### src/rtl/qsys_pkg.sv
// rtl/qsys_pkg.sv - shared FSM state type and byte-lane geometry for the host bridge
package qsys_pkg;

    typedef enum logic [1:0] {
        ST_IDLE   = 2'd0,
        ST_ACCESS = 2'd1,
        ST_DONE   = 2'd2
    } state_t;

    localparam int LANES  = 4;
    localparam int LANE_W = 8;

endpackage

### src/rtl/qsys_byte_lane.sv
// rtl/qsys_byte_lane.sv - byte-lane steering between an 8-bit device and a 32-bit Avalon bus
module qsys_byte_lane
    import qsys_pkg::*;
(
    input  logic [1:0]              wr_lane,
    input  logic [LANE_W-1:0]       wbyte,
    input  logic [1:0]              rd_lane,
    input  logic [LANES*LANE_W-1:0] rdata,
    output logic [LANES-1:0]        be,
    output logic [LANES*LANE_W-1:0] wdata,
    output logic [LANE_W-1:0]       rbyte
);

    assign be    = 4'b0001 << wr_lane;
    assign wdata = {LANES{wbyte}};
    assign rbyte = rdata[rd_lane*LANE_W +: LANE_W];

endmodule

### src/rtl/qsys_host_bridge.sv
// rtl/qsys_host_bridge.sv - 8-bit device initiator to 32-bit Avalon-MM master bridge with wait timeout
module qsys_host_bridge
    import qsys_pkg::*;
#(
    parameter int address_size = 8,
    parameter int TIMEOUT      = 255
) (
    input  logic                    csi_MCLK_clk,
    input  logic                    rsi_MRST_reset_n,
    input  logic [address_size-1:0] dev_address,
    input  logic                    dev_write,
    input  logic                    dev_read,
    input  logic [7:0]              dev_writedata,
    output logic [7:0]              dev_readdata,
    output logic                    dev_waitrequest,
    output logic                    dev_error,
    output logic [address_size-1:0] avm_m0_address,
    output logic [31:0]             avm_m0_writedata,
    output logic [3:0]              avm_m0_byteenable,
    output logic                    avm_m0_write,
    output logic                    avm_m0_read,
    input  logic [31:0]             avm_m0_readdata,
    input  logic                    avm_m0_waitrequest
);

    localparam logic [31:0] TIMEOUT_W = 32'(TIMEOUT);

    state_t      state;
    logic        op_wr_q;
    logic [1:0]  lane_q;
    logic [31:0] tmo_cnt;
    logic [31:0] tmo_nxt;
    logic [3:0]  be_c;
    logic [31:0] wd_c;
    logic [7:0]  rbyte_c;

    // Write-side lanes decode straight from the device inputs at accept; read-back uses the latched lane.
    qsys_byte_lane u_lane (
        .wr_lane (dev_address[1:0]),
        .wbyte   (dev_writedata),
        .rd_lane (lane_q),
        .rdata   (avm_m0_readdata),
        .be      (be_c),
        .wdata   (wd_c),
        .rbyte   (rbyte_c)
    );

    assign tmo_nxt         = tmo_cnt + 32'd1;
    assign dev_waitrequest = (dev_read | dev_write) & (state != ST_DONE);

    always_ff @(posedge csi_MCLK_clk or negedge rsi_MRST_reset_n) begin
        if (!rsi_MRST_reset_n) begin
            state             <= ST_IDLE;
            op_wr_q           <= 1'b0;
            lane_q            <= 2'b00;
            tmo_cnt           <= 32'd0;
            dev_readdata      <= 8'h00;
            dev_error         <= 1'b0;
            avm_m0_address    <= '0;
            avm_m0_writedata  <= 32'h0;
            avm_m0_byteenable <= 4'h0;
            avm_m0_write      <= 1'b0;
            avm_m0_read       <= 1'b0;
        end else begin
            case (state)
                ST_IDLE: begin
                    if (dev_write || dev_read) begin
                        op_wr_q           <= dev_write;
                        lane_q            <= dev_address[1:0];
                        avm_m0_address    <= {dev_address[address_size-1:2], 2'b00};
                        avm_m0_writedata  <= wd_c;
                        avm_m0_byteenable <= be_c;
                        avm_m0_write      <= dev_write;
                        avm_m0_read       <= ~dev_write;
                        dev_error         <= 1'b0;
                        tmo_cnt           <= 32'd0;
                        state             <= ST_ACCESS;
                    end
                end
                ST_ACCESS: begin
                    if (!avm_m0_waitrequest) begin
                        avm_m0_write <= 1'b0;
                        avm_m0_read  <= 1'b0;
                        if (!op_wr_q) dev_readdata <= rbyte_c;
                        state        <= ST_DONE;
                    end else begin
                        tmo_cnt <= tmo_nxt;
                        // Give up in the cycle the stall count reaches TIMEOUT.
                        if (TIMEOUT != 0 && tmo_nxt == TIMEOUT_W) begin
                            avm_m0_write <= 1'b0;
                            avm_m0_read  <= 1'b0;
                            if (!op_wr_q) dev_readdata <= 8'hFF;
                            dev_error    <= 1'b1;
                            state        <= ST_DONE;
                        end
                    end
                end
                ST_DONE: state <= ST_IDLE;
                default: state <= ST_IDLE;
            endcase
        end
    end

endmodule

### config.mk
export PLATFORM = ihp-sg13g2
export DESIGN_NAME = qsys_host_bridge
export DESIGN_NICKNAME = d
export VERILOG_FILES = /design/src/rtl/qsys_pkg.sv /design/src/rtl/qsys_byte_lane.sv /design/src/rtl/qsys_host_bridge.sv
export SDC_FILE = /design/constraint.sdc
export NUM_CORES = 1
export LEC_CHECK = 0
export ABC_AREA = 0
export BUFFER_PORTS_ARGS = -buffer_cell sg13g2_buf_1
export CORE_MARGIN = 20
export CORE_UTILIZATION = 45
export CTS_BUF_LIST = sg13g2_buf_16
export CTS_CLUSTER_SIZE = 6
export DETAILED_ROUTE_END_ITERATION = 10
export HOLD_SLACK_MARGIN = 0.12
export PLACE_DENSITY_LB_ADDON = 0.12
export SLEW_MARGIN = 30
export SYNTH_ARGS = -nofsm -noshare
export SYNTH_HDL_FRONTEND = slang
export SYNTH_SLANG_ARGS = --single-unit
### constraint.sdc
create_clock -name csi_MCLK_clk -period 2.55 [get_ports csi_MCLK_clk]
set_input_delay 0.51 -clock csi_MCLK_clk [delete_from_list [all_inputs] [get_ports csi_MCLK_clk]]
set_output_delay 0.51 -clock csi_MCLK_clk [all_outputs]
set_load 0.005 [all_outputs]
==> flow_summary_export.csv <==
group,metric,value,unit
cts,root_buffer,"buf_16",
critical_path,reg2reg_slack,0.45,ns
final_layout,fin_util,57.0,%
detailed_routing,vias,3112,
run,cap_violations,0,
critical_path,cpLargestDelayFamily,"compound AO/OA/AOI/OAI gates",
detailed_routing,first_pass_iters,4,
timing,final_hold_viol_count,0,
pwr,p_comb_share,22.4,%
placed_design,dp_slack,0.451,ns
synth,synth_flop_cell,"dfrbpq_1",
critical_path,start_kind,"flop",
final_layout,area_delta_synth_final,23.3,%
cts,cts_sinks,66,
pwr,p_int,0.00322,W
cts,insertion_delay,0.21,ns
pwr,p_leak,426,nW
final_layout,multi_input_area,0.00279,mm²
timing,worst_pin_slew,0.645,ns
pwr,switchingPower,0.00101,W
timing,drv_fanout,1,
critical_path,crit_start,"tmo_cnt[0]",
cts,cts_tree,"built",
synth,yosysSeqAreaShare,50.0,%
synth,syn_inst,384,
final_layout,num_antenna_cells,0,
die,die_area,0.0256,mm²
die,start_util,46.2,%
die,die_w,160,µm
die,well_tap_count,0,
pwr,peakVddDrop,8.71,mV
pwr,switching_share,23.8,%
synth,netlist_area,0.00647,mm²
critical_path,path_max_fanout,8,
cts,clkTransAtPathRegs,0.02,ns
die,io-pin-count,109,
critical_path,r2r-start,"tmo_cnt[0]",
detailed_routing,drt_wl_total,13400,µm
global_route,grt_max_degree,17,
final_layout,seq_area,0.00323,mm²
timing,fin_worst_skew,0.00483,ns
pwr,clkPwrFrac,32.4,%
critical_path,r2r_end,"dev_readdata[2]",
timing,drv_slew,0,
cts,cts_setup_buffers,0,
critical_path,cp_num_buf_inv,1,
hold_path,min-delay-start,"avm_m0_byteenable[1]",
final_layout,final_layout_size_suffix_gt1_share,5.88,%
critical_path,crit_slowest_cell,"o21ai_1",
placed_design,io_buffers,106,
outcome,status,"complete, but fails checks",
cts,numCtsBuffers,17,
global_route,overflow,0,
cts,clockBufferDepth,2,
pwr,p_total,0.00422,W
outcome,failed_checks,"max-fanout violations",
cts,cts_resized,0,
critical_path,slowest_delay,0.45,ns
critical_path,cp.required,2.62,ns
timing,layout_setup_ws,0.446,ns
die,fp.coreArea,0.0140,mm²
detailed_routing,drt_iter0_drc,139,
critical_path,endpoint_kind,"flop",
timing,rsz0062_at_grt,"no",
timing,fin_crit,2.10,ns
critical_path,path_cells,"and3_1, nand4_1, buf_1, or4_1, a221oi_1, o21ai_1, a21oi_2",
pwr,power.density,529,mW/mm²
timing,relSlewSlack,74.3,%
global_route,antenna_found_initial,0,
die,die_h,160,µm
timing,fmax,475,MHz
global_route,grt_pass1_wl,21200,µm
global_route,grt_pass1_vias,3173,
die,rows,31,
cts,postCtsHoldBufs,0,
final_layout,nFillCells,757,
synth,syn_avg_cell_area,16.8,µm²
detailed_routing,route.detailed.drc,0,
synth,synth_seq_cells,66,
hold_path,min_path_type,"flop to flop",
critical_path,reg2regPathDepth,7,
synth,ys_warn_count,1,
critical_path,cp-endpoint,"dev_readdata[2]",
detailed_routing,wl_per_cell,26.3,µm
detailed_routing,ant_nets,0,
placed_design,gp_congestion,0.541,
timing,setup_viol,0,
timing,fin_crit_sh,82.5,%
timing,timing.setup.tns,0,ns
critical_path,critPathKind,"flop to flop",
pwr,seqPwrFrac,45.2,%
synth,synth_cell_types,31,
final_layout,nets,551,
global_route,gr-usage-all-layers,7.25,%
critical_path,crit_cells,7,
detailed_routing,viasPerCell,6.10,
placed_design,dp_hpwl,10500,µm
critical_path,cp.arrival,2.18,ns
cts,htreeDepth,4,
timing,whs,0.284,ns
-- cells by family (layout without fill, tap and decap cells) --
family	after synthesis	after routing	synth area share, %
and+or+nand+nor	133	133	18.5
AOI/OAI and AO/OA	93	93	14.1
DFF	66	66	50.0
buffers and inverters	62	187	6.79
muxes	26	26	9.76
xor gates and xnor gates	3	3	0.673
other	1	2	0.112
-- worst reg2reg max path, stage delays in order, from the launching register on --
cell	delay, ns
dfrbpq_1	0.24
and3_1	0.23
nand4_1	0.14
buf_1	0.16
or4_1	0.23
a221oi_1	0.38
o21ai_1	0.45
a21oi_2	0.14
-- registers in the layout (all words and copies together), names as in the netlist --
| register | cells |
|---|---|
| avm_m0_address | 6 |
| avm_m0_byteenable | 4 |
| avm_m0_read | 1 |
| avm_m0_write | 1 |
| avm_m0_writedata | 8 |
| dev_error | 1 |
| dev_readdata | 8 |
| lane_q | 2 |
| op_wr_q | 1 |
| state | 2 |
| tmo_cnt | 32 |
-- how the worst min path moves through the flow --
stage                           end  slack, ns  depth (start not counted)
2_1_floorplan  avm_m0_byteenable[1]       0.27                          2
3_3_place_gp   avm_m0_byteenable[2]       0.27                          2
3_5_place_dp   avm_m0_byteenable[2]       0.28                          2
4_1_cts        avm_m0_byteenable[2]       0.29                          2
5_1_grt             dev_readdata[7]       0.31                          2
6_report       avm_m0_byteenable[1]       0.28                          2
-- stage by stage --
stage	area (µm²)	instances
4_1_cts	7980	510
5_1_grt	7980	510
3_5_place_dp	7130	479
3_3_place_gp	7130	479
2_1_floorplan	6470	385
6_report	7980	510
-- layer usage --
layer,up-vias,wire [µm],track usage (%),part of all wire (%)
Metal1,1628,-,-,-
Metal2,1432,7070,18.4,53
Metal3,52,6080,11.4,45
Metal4,0,239,0,1.8
Metal5,-,0,0,0
-- layout make-up --
cell class	count	share of cell area [%]
Timing Repair Buffer	133	12.1
Clock buffer	17	9.67
Multi-Input combinational cell	255	34.9
Tie cell	2	0.182
Inverter	23	1.57
Clock inverter	14	0.955
Sequential cell	66	40.5
-- synth_stat cells, types with 2 or more instances --
cell | instances | area (µm²)
a21o_1 | 4 | 50.8
a21oi_1 | 19 | 172
a21oi_2 | 8 | 116
a22oi_1 | 4 | 43.4
and2_1 | 8 | 72.6
and3_1 | 5 | 63.5
and4_1 | 2 | 29.0
and4_2 | 2 | 32.7
buf_1 | 36 | 261
buf_4 | 2 | 29.0
dfrbpq_1 | 66 | 3230
inv_1 | 23 | 125
mux2_1 | 18 | 327
mux4_1 | 8 | 305
nand2_1 | 31 | 225
nand2b_1 | 12 | 109
nand3_1 | 18 | 163
nand4_1 | 8 | 87.1
nor2_1 | 24 | 174
nor2b_1 | 3 | 27.2
nor3_1 | 7 | 63.5
nor4_1 | 9 | 98.0
o21ai_1 | 57 | 517
xor2_1 | 3 | 43.5
-- cells in the final DEF (no fill, tap or decap), types with 9 or more instances in the layout --
| cell | synthesis | layout |
|---|---|---|
| a21oi_1 | 19 | 19 |
| buf_1 | 36 | 131 |
| buf_16 | 0 | 17 |
| dfrbpq_1 | 66 | 66 |
| inv_1 | 23 | 37 |
| mux2_1 | 18 | 18 |
| nand2_1 | 31 | 31 |
| nand2b_1 | 12 | 12 |
| nand3_1 | 18 | 18 |
| nor2_1 | 24 | 24 |
| nor4_1 | 9 | 9 |
| o21ai_1 | 57 | 57 |
-- power groups by stage --
stage	Sequential (W)	Clock, W	Combinational, W
finish	0.00191	0.00137	0.000947
global placement	0.00191	0	0.000960
CTS	0.00191	0.00138	0.000974
global route	0.00194	0.00143	0.00106
floorplan	0.00188	0	0.000650
detailed placement	0.00192	0	0.000964
Power figures use the tool's default switching activity.
